[src/rtl/sec_encoder.sv]
// sec_encoder: two-stage pipelined single-error-correcting (SEC) check-bit
// generator. It has an optional one-bit fault injector, so the downstream
// corrector can be exercised with a known single-bit error.
//
// Handshake rules, identical on both sides:
//   - A transfer happens on a rising edge where valid && ready are both high.
//   - A valid source holds its payload until that transfer.
//   - in_ready depends combinationally on out_ready. A word can enter S1 on the
//     same edge that S1 moves to S2 and S2 is consumed downstream.
module sec_encoder (
  input  logic        clk,
  input  logic        rst,
  input  logic        in_valid,
  output logic        in_ready,
  input  logic [31:0] in_data,
  input  logic        inj_en,
  input  logic [5:0]  inj_bit,
  output logic        out_valid,
  input  logic        out_ready,
  output logic [31:0] out_data,
  output logic [7:0]  out_check,
  output logic [15:0] word_cnt
);

  // Stage 1: raw word plus its injection request.
  logic        s1_valid_q;
  logic [31:0] s1_data_q;
  logic        s1_inj_en_q;
  logic [5:0]  s1_inj_bit_q;

  // Stage 2: finished codeword.
  logic        s2_valid_q;
  logic [31:0] s2_data_q;
  logic [7:0]  s2_check_q;
  logic [15:0] word_cnt_q;

  logic        s2_load;
  logic        accept;
  logic [7:0]  check_d;
  logic [39:0] flip_d;
  logic [31:0] s2_data_d;
  logic [7:0]  s2_check_d;

  // S2 can take a new codeword when it is empty or is being drained this edge.
  assign s2_load  = !s2_valid_q || out_ready;
  // No acceptance while reset is held.
  assign in_ready = !rst && (!s1_valid_q || s2_load);
  assign accept   = in_valid && in_ready;

  assign out_valid = s2_valid_q;
  assign out_data  = s2_data_q;
  assign out_check = s2_check_q;
  assign word_cnt  = word_cnt_q;

  // Check-bit equations. Every data bit feeds exactly three check bits, and
  // no two data bits share the same set of three. A single flip therefore
  // gives a unique, non-zero syndrome downstream.
  always_comb begin
    check_d    = '0;
    check_d[0] = (^s1_data_q[23:16]) ^ s1_data_q[0] ^ s1_data_q[4] ^ s1_data_q[8] ^ s1_data_q[12];
    check_d[1] = (^s1_data_q[31:24]) ^ s1_data_q[1] ^ s1_data_q[5] ^ s1_data_q[9] ^ s1_data_q[13];
    check_d[2] = (^s1_data_q[19:16]) ^ (^s1_data_q[27:24])
               ^ s1_data_q[2] ^ s1_data_q[6] ^ s1_data_q[10] ^ s1_data_q[14];
    check_d[3] = (^s1_data_q[23:20]) ^ (^s1_data_q[31:28])
               ^ s1_data_q[3] ^ s1_data_q[7] ^ s1_data_q[11] ^ s1_data_q[15];
    check_d[4] = (^s1_data_q[7:0])   ^ s1_data_q[16] ^ s1_data_q[20] ^ s1_data_q[24] ^ s1_data_q[28];
    check_d[5] = (^s1_data_q[15:8])  ^ s1_data_q[17] ^ s1_data_q[21] ^ s1_data_q[25] ^ s1_data_q[29];
    check_d[6] = (^s1_data_q[3:0])   ^ (^s1_data_q[11:8])
               ^ s1_data_q[18] ^ s1_data_q[22] ^ s1_data_q[26] ^ s1_data_q[30];
    check_d[7] = (^s1_data_q[7:4])   ^ (^s1_data_q[15:12])
               ^ s1_data_q[19] ^ s1_data_q[23] ^ s1_data_q[27] ^ s1_data_q[31];
  end

  // One-hot flip mask over the 40-bit codeword {check, data}.
  // Indices 40..63 never match, so they inject nothing.
  always_comb begin
    flip_d = '0;
    for (int i = 0; i < 40; i++) begin
      flip_d[i] = s1_inj_en_q && (s1_inj_bit_q == 6'(i));
    end
    s2_data_d  = s1_data_q ^ flip_d[31:0];
    s2_check_d = check_d ^ flip_d[39:32];
  end

  // Pipeline registers, stage valids and the handshake counter.
  always_ff @(posedge clk) begin
    if (rst) begin
      s1_valid_q   <= 1'b0;
      s1_data_q    <= '0;
      s1_inj_en_q  <= 1'b0;
      s1_inj_bit_q <= '0;
      s2_valid_q   <= 1'b0;
      s2_data_q    <= '0;
      s2_check_q   <= '0;
      word_cnt_q   <= '0;
    end else begin
      if (s2_load) begin
        s2_valid_q <= s1_valid_q;
        if (s1_valid_q) begin
          s2_data_q  <= s2_data_d;
          s2_check_q <= s2_check_d;
        end
      end
      if (accept) begin
        s1_valid_q   <= 1'b1;
        s1_data_q    <= in_data;
        s1_inj_en_q  <= inj_en;
        s1_inj_bit_q <= inj_bit;
      end else if (s2_load) begin
        s1_valid_q <= 1'b0;
      end
      if (s2_valid_q && out_ready) begin
        word_cnt_q <= word_cnt_q + 16'd1;
      end
    end
  end

endmodule

[config.mk]
export PLATFORM = asap7
export DESIGN_NAME = sec_encoder
export DESIGN_NICKNAME = d
export VERILOG_FILES = /design/src/rtl/sec_encoder.sv
export SDC_FILE = /design/constraint.sdc
export NUM_CORES = 1
export LEC_CHECK = 0
export ABC_AREA = 1
export BUFFER_PORTS_ARGS = -buffer_cell BUFx2_ASAP7_75t_R
export CELL_PAD_IN_SITES_DETAIL_PLACEMENT = 1
export CELL_PAD_IN_SITES_GLOBAL_PLACEMENT = 1
export CORE_UTILIZATION = 44
export CORNER = TC
export CTS_BUF_LIST = BUFx4_ASAP7_75t_R BUFx8_ASAP7_75t_R
export CTS_CLUSTER_DIAMETER = 8
export CTS_CLUSTER_SIZE = 8
export DETAILED_ROUTE_END_ITERATION = 16
export PLACE_DENSITY = 0.84
export SETUP_SLACK_MARGIN = 10.0
export SLEW_MARGIN = 20
export SYNTH_ARGS = -nofsm -noshare
export SYNTH_HDL_FRONTEND = slang
export SYNTH_SLANG_ARGS = --single-unit
[constraint.sdc]
# times in ps, capacitances in fF
create_clock -name clk -period 448 [get_ports clk]
set_input_delay 67.2 -clock clk [delete_from_list [all_inputs] [get_ports clk]]
set_output_delay 67.2 -clock clk [all_outputs]
set_load 1 [all_outputs]
[asap7_excerpts/config.mk]
# Excerpt of asap7/config.mk
# The design's config.mk overrides what is set with ?=.
export DONT_USE_CELLS          = *x1p*_ASAP7* *xp*_ASAP7*
export DONT_USE_CELLS          += SDF* ICG*
export IO_PLACER_H             ?= M4
export IO_PLACER_V             ?= M5
export MIN_ROUTING_LAYER       ?= M2
export MIN_CLK_ROUTING_LAYER   ?= M4
export MAX_ROUTING_LAYER       ?= M7
[asap7_excerpts/tech.lef]
# Excerpt of asap7/lef/asap7_tech_1x_201209.lef
LAYER M1
  TYPE ROUTING ;
  DIRECTION VERTICAL ;
  PITCH 0.036 ;
  WIDTH 0.018 ;
END M1
LAYER M2
  TYPE ROUTING ;
  DIRECTION HORIZONTAL ;
  WIDTH 0.018 ;
  PITCH 0.045 0.036 ;
END M2
LAYER M3
  TYPE ROUTING ;
  DIRECTION VERTICAL ;
  PITCH 0.036 ;
  WIDTH 0.018 ;
END M3
LAYER M4
  TYPE ROUTING ;
  DIRECTION HORIZONTAL ;
  PITCH 0.048 ;
  WIDTH 0.024 ;
END M4
LAYER M5
  TYPE ROUTING ;
  DIRECTION VERTICAL ;
  PITCH 0.048 ;
  WIDTH 0.024 ;
END M5
LAYER M6
  TYPE ROUTING ;
  DIRECTION HORIZONTAL ;
  PITCH 0.064 ;
  WIDTH 0.032 ;
END M6
LAYER M7
  TYPE ROUTING ;
  DIRECTION VERTICAL ;
  PITCH 0.064 ;
  WIDTH 0.032 ;
  TYPE ROUTING ;
  DIRECTION VERTICAL ;
END M7
# Excerpt of asap7/lef/asap7sc7p5t_28_R_1x_220121a.lef
SITE asap7sc7p5t
  CLASS CORE ;
  SIZE 0.054 BY 0.270 ;
END asap7sc7p5t
[asap7_excerpts/setRC.tcl]
# Excerpt of asap7/setRC.tcl
# kohm/um and fF/um, for estimates until the routed wires are extracted.
set_layer_rc -layer M2 -resistance 4.62311E-02 -capacitance 1.84542E-01
set_layer_rc -layer M3 -resistance 3.63251E-02 -capacitance 1.53955E-01
set_layer_rc -layer M4 -resistance 2.03083E-02 -capacitance 1.89434E-01
set_layer_rc -layer M5 -resistance 1.93005E-02 -capacitance 1.71593E-01
set_layer_rc -layer M6 -resistance 1.18619E-02 -capacitance 1.76146E-01
set_layer_rc -layer M7 -resistance 1.25311E-02 -capacitance 1.47030E-01
set_wire_rc -signal -resistance 3.23151E-02 -capacitance 1.73323E-01
set_wire_rc -clock -resistance 5.13971E-02 -capacitance 1.44549E-01
[asap7_excerpts/cells.lib]
/* Parts of the Liberty data used for synthesis and timing (excerpt, values as in the source).
   Cells: for some kinds of gate, the type with the most total area after synthesis (run 1). It also
   covers part of the worst setup path after layout (run 1). Delay tables are given for some arcs of
   that path. Where several tables fit an arc's edges, the slowest sets its delay; tables that set
   no delay on this path are left out. All files have the units and conditions of the first. Other
   cells, attributes and tables are omitted. */
/* asap7/lib/NLDM/asap7sc7p5t_INVBUF_RVT_TT_nldm_220122.lib.gz */
library (asap7sc7p5t_INVBUF_RVT_TT_nldm_211120) {
  delay_model : table_lookup;
  capacitive_load_unit (1,ff);
  leakage_power_unit : "1pW";
  time_unit : "1ps";
  voltage_unit : "1V";
  nom_temperature : 25;
  nom_voltage : 0.7;
  operating_conditions (PVT_0P7V_25C) {
    process : 1;
    temperature : 25;
    voltage : 0.7;
  }
  cell (INVx1_ASAP7_75t_R) {
    area : 0.04374;
    leakage_power () {
      value : 51.1588;
    }
    pin (Y) {
      direction : output;
      function : "!A";
    }
    pin (A) {
      direction : input;
      capacitance : 0.619928;
    }
  }
}
/* asap7/lib/NLDM/asap7sc7p5t_OA_RVT_TT_nldm_211120.lib.gz */
library (asap7sc7p5t_OA_RVT_TT_nldm_211120) {
  cell (OA21x2_ASAP7_75t_R) {
    area : 0.10206;
    leakage_power () {
      value : 177.822;
    }
    pin (Y) {
      direction : output;
      function : "(A1 * B) + (A2 * B)";
    }
    pin (A1) {
      direction : input;
      capacitance : 0.554684;
    }
    pin (A2) {
      direction : input;
      capacitance : 0.584891;
    }
    pin (B) {
      direction : input;
      capacitance : 0.572654;
    }
  }
}
/* asap7/lib/NLDM/asap7sc7p5t_SEQ_RVT_TT_nldm_220123.lib */
library (asap7sc7p5t_SEQ_RVT_TT_nldm_220123) {
  cell (DFFHQNx1_ASAP7_75t_R) {
    area : 0.2916;
    leakage_power () {
      value : 229.737;
    }
    pin (QN) {
      direction : output;
      function : "IQN";
    }
    pin (CLK) {
      direction : input;
      capacitance : 0.474736;
    }
    pin (D) {
      direction : input;
      capacitance : 0.558822;
    }
    ff (IQN,IQNN) {
      clocked_on : "CLK";
      next_state : "!D";
    }
  }
}
/* asap7/lib/NLDM/asap7sc7p5t_SIMPLE_RVT_TT_nldm_211120.lib.gz */
library (asap7sc7p5t_SIMPLE_RVT_TT_nldm_211120) {
  lu_table_template (delay_template_7x7_x1) {
    variable_1 : input_net_transition;
    variable_2 : total_output_net_capacitance;
  }
  cell (NAND2x1_ASAP7_75t_R) {
    area : 0.08748;
    leakage_power () {
      value : 91.2355;
    }
    pin (Y) {
      direction : output;
      function : "(!A) + (!B)";
      timing () {
        related_pin : "A";
        timing_sense : negative_unate;
        timing_type : combinational;
        cell_rise (delay_template_7x7_x1) {
          index_1 ("5, 10, 20, 40, 80, 160, 320");
          index_2 ("0.72, 1.44, 2.88, 5.76, 11.52, 23.04, 46.08");
          values ( \
            "10.3771, 13.3413, 19.1228, 30.5845, 53.379, 98.8811, 189.833", \
            "12.0925, 15.154, 20.9162, 32.3863, 55.2153, 100.62, 191.583", \
            "15.7507, 18.7545, 24.5881, 36.0576, 58.8838, 104.254, 195.214", \
            "21.3315, 25.3203, 32.1452, 43.7216, 66.2966, 111.945, 202.613", \
            "29.1912, 34.8475, 43.9521, 58.3469, 81.6269, 126.7, 217.199", \
            "40.4332, 48.1528, 60.5689, 80.4883, 110.823, 157.212, 247.532", \
            "57.4361, 67.6185, 84.5849, 111.54, 153.242, 214.379, 309.309" \
          );
        }
      }
    }
    pin (A) {
      direction : input;
      capacitance : 0.990183;
    }
    pin (B) {
      direction : input;
      capacitance : 0.990331;
    }
  }
  cell (XOR2x1_ASAP7_75t_R) {
    area : 0.17496;
    pin (Y) {
      direction : output;
      function : "(A * !B) + (!A * B)";
      timing () {
        related_pin : "A";
        timing_sense : positive_unate;
        timing_type : combinational;
        when : "!B";
        cell_rise (delay_template_7x7_x1) {
          index_1 ("5, 10, 20, 40, 80, 160, 320");
          index_2 ("0.72, 1.44, 2.88, 5.76, 11.52, 23.04, 46.08");
          values ( \
            "17.1895, 20.3423, 26.214, 37.6101, 60.0276, 104.582, 193.572", \
            "18.8994, 21.9904, 27.8812, 39.2793, 61.7179, 106.311, 195.277", \
            "22.1141, 25.1742, 31.0449, 42.4606, 64.9343, 109.55, 198.549", \
            "26.7859, 29.843, 35.7041, 47.1209, 69.6035, 114.253, 203.295", \
            "33.1497, 36.1852, 41.969, 53.3434, 75.8382, 120.548, 209.591", \
            "41.6368, 44.7842, 50.5575, 61.7864, 84.2202, 128.886, 218.006", \
            "52.1704, 55.5787, 61.457, 72.5935, 94.7628, 139.391, 228.5" \
          );
        }
      }
    }
    pin (A) {
      direction : input;
      capacitance : 1.519;
    }
    pin (B) {
      direction : input;
      capacitance : 1.52258;
    }
  }
  cell (XOR2x2_ASAP7_75t_R) {
    area : 0.16038;
    leakage_power () {
      value : 239.295;
    }
    pin (Y) {
      direction : output;
      function : "(A * !B) + (!A * B)";
    }
    pin (A) {
      direction : input;
      capacitance : 0.920837;
    }
    pin (B) {
      direction : input;
      capacitance : 0.972031;
    }
  }
}
# After elaboration in Yosys (flattened, before gate mapping)

Cells that the tools add are included.

$add $sub $neg: 1
Mux-type cells: 2
Reductions and logical operators: 63
Equal/unequal tests: 39
Bitwise logic cells: 38

Operator list:

| kind                    | number |
|---|---|
| $eq A6 B5 Y1 const B    | 16 |
| $eq A6 B4 Y1 const B    | 8 |
| $eq A6 B6 Y1 const B    | 8 |
| $logic_and A1 B1 Y1     | 43 |
| $xor A1 B1 Y1           | 36 |
| $reduce_xor A4 Y1       | 8 |
| $reduce_xor A8 Y1       | 4 |
| $xor A32 B32 Y32        | 1 |
| $eq A6 B3 Y1 const B    | 4 |
| $add A16 B1 Y16 const B | 1 |
| $eq A6 B2 Y1 const B    | 2 |
| $xor A8 B8 Y8           | 1 |
| $eq A6 B1 Y1 const B    | 1 |
| $logic_not A6 Y1        | 1 |
| $logic_not A1 Y1        | 3 |
| $logic_or A1 B1 Y1      | 2 |
| $mux W1                 | 2 |
| $reduce_and A2 Y1       | 1 |
| $reduce_bool A2 Y1      | 1 |

Bits of input ports: 43
Word-level logic and storage cells: 151
Bits in registers: 97
Output and inout port bits: 58

# Longest topological paths before layout

Gate-level depths: netlist (run 1).

Word-level depth: 7
Gate-level depth with buffers: 9
Depth with buffers taken out: 9

# Worst setup path after synthesis (run 1)

Ideal clock, no wire load.

Kind: flip-flop to flip-flop
Start point: reg s1_inj_bit_q[3]
End point: reg s2_check_q[4], in the netlist out_check[4]
Setup time: 20.6 ps
Data required time: 427.4 ps
Cell stages (with the launch flop): 8
Buffers on the path: 0
Arrival: 243.6 ps
Clock period less this slack: 264.2 ps
Slack: 183.8 ps
Cell sequence: DFFHQNx1 > NAND2x1 > NOR2x1 > NAND2x1 > XOR2x1 > XOR2x2 > OR2x2 > AOI21x1

Cells in the longest elaborated chain, start to end: 3

Ends and longest elaborated chain:

| item                   | RTL line | text |
|---|---|---|
| start, declared        | 29       | `logic [5:0] s1_inj_bit_q;` |
| start signal, assigned | 108      | `s1_inj_bit_q <= inj_bit;` |
| $eq A6 B6 Y1           | 79       | `flip_d[i] = s1_inj_en_q && (s1_inj_bit_q == 6'(i));` |
| $logic_and A1 B1 Y1    | 79       |  |
| $xor A8 B8 Y8          | 82       | `s2_check_d = check_d ^ flip_d[39:32];` |
| end signal, assigned   | 101      | `s2_check_q <= s2_check_d;` |
| end, declared          | 34       | `logic [7:0] s2_check_q;` |

No other way between the ends.
A chain may end at the register's enable or synchronous reset.

# Worst setup path in the final report (run 1)

Start point: reg s1_inj_bit_q[2]
End point: reg s2_check_q[4], in the netlist out_check[4]

The elaborated chain is that of the path after synthesis.

# Cells and area after synthesis (run 1), for the excerpt's cell types

Instances and area:

| cell type                     | number | area of all instances (µm²) |
|---|---|---|
| DFFHQNx1                      | 97     | 28.285 |
| XOR2x2                        | 68     | 10.906 |
| OA21x2                        | 57     | 5.817 |
| NAND2x1                       | 53     | 4.636 |
| INVx1                         | 80     | 3.499 |
| XOR2x1                        | 8      | 1.400 |
| types not in the excerpt (29) | 276    | 30.079 |
| total                         | 639    | 84.622 |

# Cell delays on the worst setup path of the routed design (run 1)

With extracted wires. A load is pins plus wire; the timer also models wire resistance, so a delay can differ from the table's value at that load.

Kind: flip-flop to flip-flop
Clock arrival at the launching flip-flop: 65.1 ps

Arcs:

| cell type | pins      | edge in and out | input wire delay (ps) | slew at the input (ps) | fanout | load (fF) | cell delay (ps) | output arrival (ps) |
|---|---|---|---|---|---|---|---|---|
| DFFHQNx1  | CLK -> QN | rise -> rise    | 0.0                   | 27.0                   | 11     | 9.72      | 95.7            | 160.8 |
| INVx2     | A -> Y    | rise -> fall    | 0.9                   | 98.2                   | 10     | 7.47      | 39.4            | 201.1 |
| NAND2x1   | B -> Y    | fall -> rise    | 0.4                   | 48.2                   | 2      | 3.32      | 33.9            | 235.3 |
| NOR2x1    | B -> Y    | rise -> fall    | 0.2                   | 48.1                   | 4      | 3.56      | 30.4            | 266.0 |
| NAND2x1   | A -> Y    | fall -> rise    | 0.3                   | 35.3                   | 1      | 1.69      | 24.9            | 291.2 |
| XOR2x1    | A -> Y    | rise -> rise    | 0.1                   | 33.7                   | 1      | 0.94      | 26.2            | 317.6 |
| XOR2x2    | A -> Y    | rise -> fall    | 0.1                   | 20.7                   | 2      | 1.68      | 31.1            | 348.7 |
| OR2x2     | B -> Y    | fall -> fall    | 0.1                   | 12.8                   | 1      | 1.03      | 24.0            | 372.8 |
| AOI21x1   | A2 -> Y   | fall -> rise    | 0.1                   | 9.6                    | 1      | 0.73      | 11.6            | 384.5 |

Arrival: 384.5 ps
Data required time: 500.7 ps
Slack: 116.2 ps

==> results.txt, run 1 <==
----------------------------------------------------
[Critical path]
  Arr. time, crit path ... 385 ps
  Worst Path Max Fanout ... 11
  Critical Path End Type ... flop
  Sequence of cells on the critical path ... INVx2, NAND2x1, NOR2x1, NAND2x1, XOR2x1, XOR2x2, OR2x2, AOI21x1
  Crit path buf inv count ... 1
  Launching element type of the critical path ... flop
  Slowest cell on the critical path ... DFFHQNx1
  Critical Path RT ... 501 ps
  Most frequent CP cell ... NAND2x1
  Delay of the slowest cell on the worst path ... 96 ps
  Critical path type ... flop to flop
  Crit-path leading delay family ... simple AND/OR/NAND/NOR gates

[Detailed routing]
  Sum of routed wire length over all layers ... 1.80 mm
  Number of iterations in the first detailed-routing pass ... 3
  Number of remaining DRC errors ... 0
  Starting DRC count in detailed routing ... 137
  Vias ... 5699
  Avg WL per Cell ... 2.17 um
  Vias per cell ... 6.89
  Remaining antenna violation count after routing ... 0

[Synth]
  Nets in the synthesized netlist ... 682
  Distinct cell type count after synthesis ... 35
  Proportion of netlist area held by the largest area contributor ... 33.4%
  Most used flip-flop cell after synthesis ... DFFHQNx1
  Mean post-synth cell area ... 0.132 um2
  Asr flop ratio synth ... 0%
  Cell count after synthesis ... 639
  Post-synth top cells ... 97 x DFFHQNx1, 80 x INVx1, 68 x XOR2x2, 57 x OA21x2, 53 x NAND2x1
  Proportion of synthesized chip area in sequential cells ... 33.4%
  #FFs+latches synth ... 97
  Post-synth top area cell ... DFFHQNx1
  Yosys Warn Count ... 1
  Top-count cell post-synth ... DFFHQNx1
  Ranking of synthesized cells by area ... DFFHQNx1 33%, XOR2x2 13%, OA21x2 6.9%
  Syn Std Cell Area ... 84.6 um2

[Timing]
  Final hold slack ... 18.3 ps
  Final number of hold-violating endpoints ... 0
  Actual transition at the worst max-transition pin ... 217 ps
  Count of endpoints failing setup in the final report ... 0
  Minimum clock period ... 332 ps
  Max-slew violation total from the final report ... 0
  Setup Total Neg Slack ... 0 ps
  Maximum clock frequency ... 3010 MHz
  Part of the cycle the worst path needs ... 74.1%
  Worst slew margin relative to its limit ... 32.2%
  Largest clock skew in the final design ... 4.14 ps
  RSZ-0062 raised after global routing ... false

[CTS]
  Number of buffers added to fix hold violations after cts ... 0
  Number of buffers on the longest clock path ... 2
  Level count of the clock H-tree ... 3
  Clk Latency, worst-skew pair ... 66 ps
  Worst-path clk slew ... 28 ps
  Clock tree from TritonCTS ... done
  Post-cts repair resize count ... 0
  Post-CTS setup buffers ... 0
  CTS Buf Count ... 9
  Clock root buffer ... BUFx4
  Number of sinks handled by clock tree synthesis ... 97

[Die]
  Number of rows in the core area ... 51
  Die Wd ... 15.9 um
  Die area ... 252 um2
  Core region area ... 190 um2
  I/O pin count ... 101
  Vert. Die Dim ... 15.9 um
  Starting density of the core ... 44.5%

[Final layout]
  Utilization after layout ... 49.1%
  Fraction of final layout cells with drive strength greater than 1 ... 46.5%
  Layout fillers ... 1260
  Final Net Count ... 764
  Diodes inserted ... 0
  Area Growth Syn to Fin ... 10.4%

[Flow run]
  Max-cap violations ... 0

[Global route]
  Largest net degree at the start of global routing ... 65
  Number of global-route vias before repair ... 5581
  Wire length of the first global-routing pass ... 2.83 mm
  GR Overflow Total ... 0
  Total GRT Usage ... 8.92%

[Placement]
  Port buffer count ... 100
  GPL Wtd Cong ... 0.570
  Detailed-placement wirelength estimate ... 1.41 mm

[Power]
  Power density normalized to cell area ... 6760 nW/um2
  Max rail drop VDD ... 1.95 mV
  Leakage power ... 81.0 nW

[Status]
  Run status ... finished, final reports clean

[Min path]
  Worst min-delay path class ... input port to flop

----------------------------------------------------
logic make-up (layout without fill, tap and decap cells):
| family | after synthesis | in the layout | synth area share (%) |
|---|---|---|---|
| simple gates | 167 | 167 | 19.0 |
| buf+inv | 122 | 208 | 9.17 |
| compound gates | 156 | 156 | 19.9 |
| xor+xnor | 97 | 97 | 18.5 |
| flops | 97 | 97 | 33.4 |
state kept, by name, indices dropped and copies added, names as in the netlist:
register	count
out_check	8
out_data	32
out_valid	1
s1_data_q	32
s1_inj_bit_q	6
s1_inj_en_q	1
s1_valid_q	1
word_cnt	16
layer usage:
layer | GRT usage (%) | vias to the layer above | wire length (um)
M2 | 20.2 | 3156 | 717
M5 | 2.71 | 0 | 57
M1 | - | 2228 | -
M6 | 0 | 0 | 0
M3 | 18.2 | 260 | 891
M4 | 2.25 | 55 | 129
M7 | 0 | - | 0
worst paths after layout:
| path | start | to | slack (ps) | depth (start not counted) |
|---|---|---|---|---|
| worst max-delay path | s1_inj_bit_q[2] | out_check[4] | 116 | 8 |
| worst min-delay path | inj_en | s1_inj_en_q | 18 | 2 |
| worst max register to register | s1_inj_bit_q[2] | out_check[4] | 116 | 8 |
| worst min register to register | out_data[20] | out_data[20] | 63 | 1 |
stage by stage:
step	setup slack (ps)	area [um2]	instances	power (mW)
after global placement	135	91.7	812	0.493
after CTS	121	93.4	827	0.634
final	116	93.4	827	0.632
after floorplan	184	84.6	639	0.468
after global routing	107	93.4	827	0.651
after detailed placement	120	91.7	812	0.496
layout make-up:
type                            count  area [um2]  share of cell area [%]
Multi-Input combinational cell    420        48.6                    52.0
Sequential cell                    97        28.3                    30.3
Timing Repair Buffer              105        7.73                    8.27
Inverter                           88        4.13                    4.42
Tap cell                          102        2.97                    3.19
Clock buffer                       13        1.55                    1.65
Clock inverter                      2       0.146                   0.156
power breakdown:
part / switching (mW) / leakage, nW / internal [mW]
Clock: 0.0824 / 2.06 / 0.0644
Sequential: 0.0174 / 21.7 / 0.275
Combinational: 0.0845 / 57.2 / 0.108
layout by cell type, fill, tap and decap left out:
master    netlist  layout
AND5x1          4       4
XOR2x1          8       8
AND2x2          8       8
NOR2x1         29      29
AND2x4          2       2
OR4x1           6       6
XOR2x2         68      68
BUFx8           0       3
AOI221x1        4       4
BUFx3           6       5
AOI21x1        28      28
INVx3           1       3
AND3x2          1       1
AO21x1         26      26
INVx2           5       7
OA211x2        25      25
AND3x4          2       2
BUFx2          21     100
NAND2x2         4       4
NOR2x2          6       6
NOR3x1          2       2
OR3x1           2       2
OAI21x1         6       6
DFFHQNx1       97      97
AO21x2         10      10
OA21x2         57      57
INVx1          80      78
NAND2x1        53      53
INVx4           1       1
XNOR2x2        21      21
BUFx4           0      10
AND4x1         13      13
AND3x1         32      32
INVx8           1       1
OR2x2           3       3
(Power assumes the default switching activity.)
==> inputs of run 2 (changes only) <==
--- a/config.mk
+++ b/config.mk
@@ -9,7 +9,7 @@
 export BUFFER_PORTS_ARGS = -buffer_cell BUFx2_ASAP7_75t_R
 export CELL_PAD_IN_SITES_DETAIL_PLACEMENT = 1
 export CELL_PAD_IN_SITES_GLOBAL_PLACEMENT = 1
-export CORE_UTILIZATION = 44
+export CORE_UTILIZATION = 42
 export CORNER = TC
 export CTS_BUF_LIST = BUFx4_ASAP7_75t_R BUFx8_ASAP7_75t_R
 export CTS_CLUSTER_DIAMETER = 8
==> constraint.sdc (replaced) <==
# times in ps, capacitances in fF
create_clock -name clk -period 296 [get_ports clk]
set_input_delay 44.4 -clock clk [delete_from_list [all_inputs] [get_ports clk]]
set_output_delay 44.4 -clock clk [all_outputs]
set_load 1 [all_outputs]
==> run 2 against run 1 <==
  * Power rose by 55%
  * Sequential share of layout area is 1.8 points lower
  * First-iteration DRC count down 33%
  * Clock-buffer cell count shrank 4
  * Global-route usage up 0.17 points
  * Wire length rose by 10%
  * Critical endpoint unchanged
  * Largest power group unchanged
  * Highest routed layer unchanged
==> results.txt, run 2 (synthesis gave the netlist of run 1 again) <==
----------------------------------------------------
[Detailed routing]
  Sum of routed wire length over all layers ... 1.98 mm (was 1.80 mm)
  Top sig layer ... M5 (unchanged)
  M3 wirelength from detailed routing ... 1.03 mm (was 891 um)
  Remaining antenna violation count after routing ... 0 (unchanged)
  Vias per cell ... 6.65 (was 6.89)
  Number of iterations in the first detailed-routing pass ... 4 (was 3)
  Starting DRC count in detailed routing ... 92 (was 137)
  M4 wire len ... 145 um (was 129 um)
  Number of remaining DRC errors ... 0 (unchanged)
  Avg WL per Cell ... 2.21 um (was 2.17 um)
  Vias ... 5954 (was 5699)
  DRT M2 WL ... 736 um (was 717 um)

[Timing]
  Largest clock skew in the final design ... 6.87 ps (was 4.14 ps)
  Final hold slack ... 9.38 ps (was 18.3 ps)
  Part of the cycle the worst path needs ... 93.8% (was 74.1%)
  RSZ-0062 raised after global routing ... false (unchanged)
  Final number of hold-violating endpoints ... 0 (unchanged)
  Worst slew margin relative to its limit ... 69.8% (was 32.2%)
  Maximum clock frequency ... 3600 MHz (was 3010 MHz)
  Count of endpoints failing setup in the final report ... 0 (unchanged)
  Actual transition at the worst max-transition pin ... 96.6 ps (was 217 ps)
  Minimum clock period ... 278 ps (was 332 ps)
  Max-slew violation total from the final report ... 0 (unchanged)
  Setup Total Neg Slack ... 0 ps (unchanged)

[CTS]
  Number of buffers on the longest clock path ... 2 (unchanged)
  Clock tree from TritonCTS ... done (unchanged)
  Number of sinks handled by clock tree synthesis ... 97 (unchanged)
  CTS Buf Count ... 9 (unchanged)
  Worst-path clk slew ... 33 ps (was 28 ps)
  Post-CTS setup buffers ... 0 (unchanged)
  Clock root buffer ... BUFx4 (unchanged)
  Clk Latency, worst-skew pair ... 70 ps (was 66 ps)
  Level count of the clock H-tree ... 3 (unchanged)
  Post-cts repair resize count ... 0 (unchanged)

[Final layout]
  Leading cell type in the layout, fill and taps excluded ... BUFx2 (unchanged)
  Highest-count cells in the layout ignoring fill and taps ... 140 x BUFx2, 97 x DFFHQNx1, 78 x INVx1 (was 100 x BUFx2, 97 x DFFHQNx1, 78 x INVx1)
  Layout Cell Area excl Fill ... 99.2 um2 (was 93.4 um2)
  Utilization after layout ... 49.9% (was 49.1%)
  Diodes inserted ... 0 (unchanged)
  Fraction of final layout cells with drive strength greater than 1 ... 51.0% (was 46.5%)
  Final Net Count ... 830 (was 764)
  Area Growth Syn to Fin ... 17.2% (was 10.4%)

[Placement]
  GPL Wtd Cong ... 0.601 (was 0.570)
  Detailed-placement wirelength estimate ... 1.54 mm (was 1.41 mm)
  Post-Place Cell Area ... 94.2 um2 (was 91.7 um2)
  Port buffer count ... 100 (unchanged)

[Critical path]
  Launching element type of the critical path ... flop (unchanged)
  Most frequent CP cell ... NAND2x1 (unchanged)
  Critical path type ... flop to flop (unchanged)
  Critical Path RT ... 351 ps (was 501 ps)
  Slowest cell on the critical path ... DFFHQNx1 (unchanged)
  Worst Path Max Fanout ... 7 (was 11)
  Critical Path End Type ... flop (unchanged)
  Delay of the slowest cell on the worst path ... 84 ps (was 96 ps)
  Sequence of cells on the critical path ... NAND2x1, NOR2x1, NAND2x1, XOR2x1, XOR2x2, OR2x2, AOI21x1 (was INVx2, NAND2x1, NOR2x1, NAND2x1, XOR2x1, XOR2x2, OR2x2, AOI21x1)
  Arr. time, crit path ... 333 ps (was 385 ps)

[Power]
  Post-layout total power ... 0.981 mW (was 0.632 mW)
  Leakage power ... 87.9 nW (was 81.0 nW)
  Power density normalized to cell area ... 9890 nW/um2 (was 6760 nW/um2)
  Max rail drop VDD ... 3.18 mV (was 1.95 mV)

[Die]
  Vert. Die Dim ... 16.2 um (was 15.9 um)
  Number of rows in the core area ... 52 (was 51)
  I/O pin count ... 101 (unchanged)
  Core region area ... 199 um2 (was 190 um2)
  Die Wd ... 16.2 um (was 15.9 um)
  Starting density of the core ... 42.6% (was 44.5%)
  Die area ... 262 um2 (was 252 um2)

[Global route]
  Wire length of the first global-routing pass ... 3.03 mm (was 2.83 mm)
  Number of global-route vias before repair ... 5915 (was 5581)
  Total GRT Usage ... 9.09% (was 8.92%)
  GR Overflow Total ... 0 (unchanged)
  Largest net degree at the start of global routing ... 51 (was 65)

[Status]
  Run status ... finished, final reports clean (unchanged)

[Min path]
  Worst min-delay path class ... input port to flop (unchanged)

[Flow run]
  Max-cap violations ... 0 (unchanged)

----------------------------------------------------
-- run 2: cell types whose count changed in the layout (fill, tap and decap cells not counted), sizes merged --
cell     previous run  this run
CKINVDC             0         2
BUF               118       180
INV                90        93
-- run 2: timing repair --
action,in CTS,in global routing
endpoints found under the hold margin,16,24
hold buffers,16,24
endpoints found under the setup margin,0,0
-- run 2: layout make-up --
| class | count | area [um2] |
|---|---|---|
| Multi-Input combinational cell | 420 | 48.6 |
| Clock inverter | 7 | 1.18 |
| Inverter | 88 | 4.13 |
| Sequential cell | 97 | 28.3 |
| Clock buffer | 9 | 0.919 |
| Fill cell | 1357 | 99.4 |
| Timing Repair Buffer | 171 | 13.1 |
| Tap cell | 104 | 3.03 |
-- run 2: per-stage QoR --
step / instances / setup slack (ps)
4_1_cts: 872 / 20.5
5_1_grt: 896 / 11.6
2_1_floorplan: 639 / 31.8
6_report: 896 / 18.4
3_5_place_dp: 840 / 23.4
3_3_place_gp: 840 / 29.7
-- run 2: where the power goes --
group	internal (mW)	total (mW)	switching, mW
clock network	0.0714	0.227	0.155
registers	0.416	0.438	0.0221
logic	0.177	0.317	0.140
total	0.664	0.981	0.317
-- run 2: final timing paths --
path                        start      endpoint  slack, ps  cells after the start
hold / removal             inj_en   s1_inj_en_q          9                      3
setup / recovery  s1_inj_bit_q[3]  out_check[4]         18                      7
setup reg to reg  s1_inj_bit_q[3]  out_check[4]         18                      7
hold reg to reg      out_data[20]  out_data[20]         64                      1
-- run 2: critical path: cells and delay by family (launching register included) --
kind / cells / cell delay, ps
simple gates: 4 / 110
flops: 1 / 84
xor+xnor: 2 / 58
compound gates: 1 / 11
-- run 2: per-layer routing --
layer	global-route usage (%)	up-vias
M5	2.67	0
M7	0	-
M1	-	2360
M4	2.60	63
M2	19.2	3260
M6	0	0
M3	19.5	271
==> inputs of run 3 (changes only) <==
--- a/config.mk
+++ b/config.mk
@@ -9,6 +9,7 @@
 export BUFFER_PORTS_ARGS = -buffer_cell BUFx2_ASAP7_75t_R
 export CELL_PAD_IN_SITES_DETAIL_PLACEMENT = 1
 export CELL_PAD_IN_SITES_GLOBAL_PLACEMENT = 1
+export CORE_ASPECT_RATIO = 0.75
 export CORE_UTILIZATION = 42
 export CORNER = TC
 export CTS_BUF_LIST = BUFx4_ASAP7_75t_R BUFx8_ASAP7_75t_R
==> run 3 against run 2 <==
  * Critical path depth is the same
  * Sequential power is essentially flat
  * Clock-buffer cell count grew 3
  * Clock skew shrank 0.83 ps
  * Hold slack lost 3.4 ps
  * Via count grew 1.8%
  * Core utilization shrank 1.2 points
  * Worst setup slack lost 9.3 ps
  * First-iteration DRC count grew 29%
  * Highest routed layer unchanged
  * Combinational power is essentially flat
  * Design area shrank 2.3%
==> results.txt, run 3 (synthesis gave the netlist of run 1 again) <==
----------------------------------------------------
[Critical path]
  Internal reg-to-reg setup slack ... 9 ps (was 18 ps)
  Critical Path RT ... 351 ps (about the same)
  Critical Path End Type ... flop (unchanged)
  Crit path buf inv count ... 1 (was 0)
  Launching element type of the critical path ... flop (unchanged)
  Arr. time, crit path ... 342 ps (was 333 ps)
  Worst Path Max Fanout ... 64 (was 7)
  Depth of the worst register-to-register path ... 7 (unchanged)
  Critical path type ... flop to flop (unchanged)
  Reg2Reg Launch Point ... out_valid (was s1_inj_bit_q[3])
  Slowest cell on the critical path ... DFFHQNx1 (unchanged)
  Terminus of the critical flop-to-flop path ... s1_data_q[18] (was out_check[4])
  Sequence of cells on the critical path ... NOR2x2, AND2x4, NOR2x2, AND2x4, INVx8, AND3x1, AO21x2 (was NAND2x1, NOR2x1, NAND2x1, XOR2x1, XOR2x2, OR2x2, AOI21x1)
  Delay of the slowest cell on the worst path ... 73 ps (was 84 ps)
  Crit-path leading delay family ... simple AND/OR/NAND/NOR gates (unchanged)

[Timing]
  Maximum clock frequency ... 3490 MHz (was 3600 MHz)
  Minimum setup slack in the final design ... 9.15 ps (was 18.4 ps)
  Worst slew margin relative to its limit ... 64.8% (was 69.8%)
  Part of the cycle the worst path needs ... 96.9% (was 93.8%)
  RSZ-0062 raised after global routing ... false (unchanged)
  Largest clock skew in the final design ... 6.04 ps (was 6.87 ps)
  Minimum clock period ... 287 ps (was 278 ps)
  Final number of hold-violating endpoints ... 0 (unchanged)
  Setup Total Neg Slack ... 0 ps (unchanged)
  Count of endpoints failing setup in the final report ... 0 (unchanged)
  Actual transition at the worst max-transition pin ... 113 ps (was 96.6 ps)
  Max-slew violation total from the final report ... 0 (unchanged)

[CTS]
  Number of buffers on the longest clock path ... 2 (unchanged)
  Number of sinks handled by clock tree synthesis ... 97 (unchanged)
  Clock root buffer ... BUFx4 (unchanged)
  Level count of the clock H-tree ... 3 (unchanged)
  CTS Buf Count ... 9 (unchanged)
  Clock tree from TritonCTS ... done (unchanged)
  Worst-path clk slew ... 30 ps (was 33 ps)
  Clk Latency, worst-skew pair ... 68 ps (was 70 ps)
  Post-CTS setup buffers ... 0 (unchanged)

[Power]
  Leakage power ... 86.6 nW (was 87.9 nW)
  Power density normalized to cell area ... 10000 nW/um2 (was 9890 nW/um2)
  Max rail drop VDD ... 4.25 mV (was 3.18 mV)

[Final layout]
  Leading cell type in the layout, fill and taps excluded ... BUFx2 (unchanged)
  Highest-count cells in the layout ignoring fill and taps ... 120 x BUFx2, 95 x DFFHQNx1, 78 x INVx1 (was 140 x BUFx2, 97 x DFFHQNx1, 78 x INVx1)
  Fraction of final layout cells with drive strength greater than 1 ... 50.0% (was 51.0%)
  Final Net Count ... 810 (was 830)
  Diodes inserted ... 0 (unchanged)
  Area Growth Syn to Fin ... 14.6% (was 17.2%)

[Detailed routing]
  Remaining antenna violation count after routing ... 0 (unchanged)
  Vias ... 6063 (was 5954)
  M3 wirelength from detailed routing ... 872 um (was 1.03 mm)
  M4 wire len ... 195 um (was 145 um)
  Starting DRC count in detailed routing ... 119 (was 92)
  Number of remaining DRC errors ... 0 (unchanged)
  Avg WL per Cell ... 2.28 um (was 2.21 um)
  Vias per cell ... 7.03 (was 6.65)
  DRT M2 WL ... 846 um (was 736 um)
  Sum of routed wire length over all layers ... 1.97 mm (was 1.98 mm)
  Number of iterations in the first detailed-routing pass ... 4 (unchanged)

[Placement]
  Port buffer count ... 100 (unchanged)
  GPL Wtd Cong ... 0.585 (was 0.601)
  Detailed-placement wirelength estimate ... 1.57 mm (was 1.54 mm)
  Worst slack after detailed placement ... 13.9 ps (was 23.4 ps)

[Global route]
  GR Overflow Total ... 0 (unchanged)
  Total GRT Usage ... 8.99% (was 9.09%)
  Largest net degree at the start of global routing ... 65 (was 51)
  Number of global-route vias before repair ... 5761 (was 5915)
  Wire length of the first global-routing pass ... 3.01 mm (was 3.03 mm)

[Die]
  I/O pin count ... 101 (unchanged)
  Die Wd ... 18.4 um (was 16.2 um)
  Vert. Die Dim ... 14.3 um (was 16.2 um)
  Starting density of the core ... 42.6% (about the same)
  Die area ... 263 um2 (was 262 um2)
  Number of rows in the core area ... 45 (was 52)
  Core region area ... 199 um2 (about the same)

[Min path]
  Worst min-delay path class ... input port to flop (unchanged)
  Hold Path Depth ... 2 (was 3)
  End point of the worst hold path ... s1_data_q[19] (was s1_inj_en_q)
  Hold wc startpoint ... in_data[19] (was inj_en)

[Flow run]
  Max-cap violations ... 0 (unchanged)

[Status]
  Run status ... finished, final reports clean (unchanged)

----------------------------------------------------
## run 3: cell count changes in the layout (fill, tap and decap cells not counted), moves of 2 or more
cell      delta
BUFx2       -20
BUFx4        +2
DFFHQNx1     -2
DFFHQNx2     +2
INVx6        -2
## run 3: report_power, final
part,switching [mW],internal [mW]
Clock,0.132,0.0844
Sequential,0.0212,0.416
Combinational,0.142,0.175
Total,0.296,0.676
## run 3: worst reg2reg max path: cells and delay by family, from the launching register on
| kind | cells | stage delay (ps) |
|---|---|---|
| buf+inv | 1 | 38 |
| flops | 1 | 73 |
| compound gates | 1 | 18 |
| simple gates | 5 | 148 |
## run 3: worst max path at each step
stage	startpoint	end	cells past startpoint
after global placement	out_ready	s1_inj_bit_q[2]	8
after global routing	out_valid	s1_data_q[6]	7
after detailed placement	out_ready	s1_inj_en_q	8
final	out_valid	s1_data_q[18]	7
after floorplan	s1_inj_bit_q[3]	out_check[4]	7
after CTS	s1_inj_bit_q[3]	out_check[4]	7
## run 3: final cells by class
type	instances	area, um2
fillers	1308	102
repair buffers	151	11.7
well taps	90	2.62
clock buffers	12	1.30
clock inverters	4	0.335
flip-flops and latches	97	28.3
inverters	88	4.13
multi-input cells	420	48.6
## run 3: metal layers
| layer | up-vias | share of wire [%] | global-route usage, % |
|---|---|---|---|
| M1 | 2323 | - | - |
| M2 | 3314 | 43 | 22.4 |
| M3 | 357 | 44 | 16.4 |
| M4 | 69 | 9.9 | 2.79 |
| M5 | 0 | 2.7 | 2.27 |
| M6 | 0 | 0 | 0 |
| M7 | - | 0 | 0 |
## run 3: timing repair
item	in CTS	in global routing
gates resized for setup	0	2
hold endpoints to repair	15	5
hold buffers	15	5
setup endpoints to repair	0	2
## run 3: through the flow
step | std cells | hold slack [ps] | utilization (%) | power, mW | cell area (um2)
floorplan | 639 | 52.6 | - | 0.709 | 84.6
global placement | 826 | 61.9 | 47.2 | 0.760 | 93.9
detailed placement | 826 | 61.1 | 47.2 | 0.766 | 93.9
CTS | 857 | 2.65 | 48.6 | 0.974 | 96.6
global route | 862 | 0.506 | 48.8 | 0.999 | 97.0
finish | 862 | 5.99 | 48.8 | 0.972 | 97.0
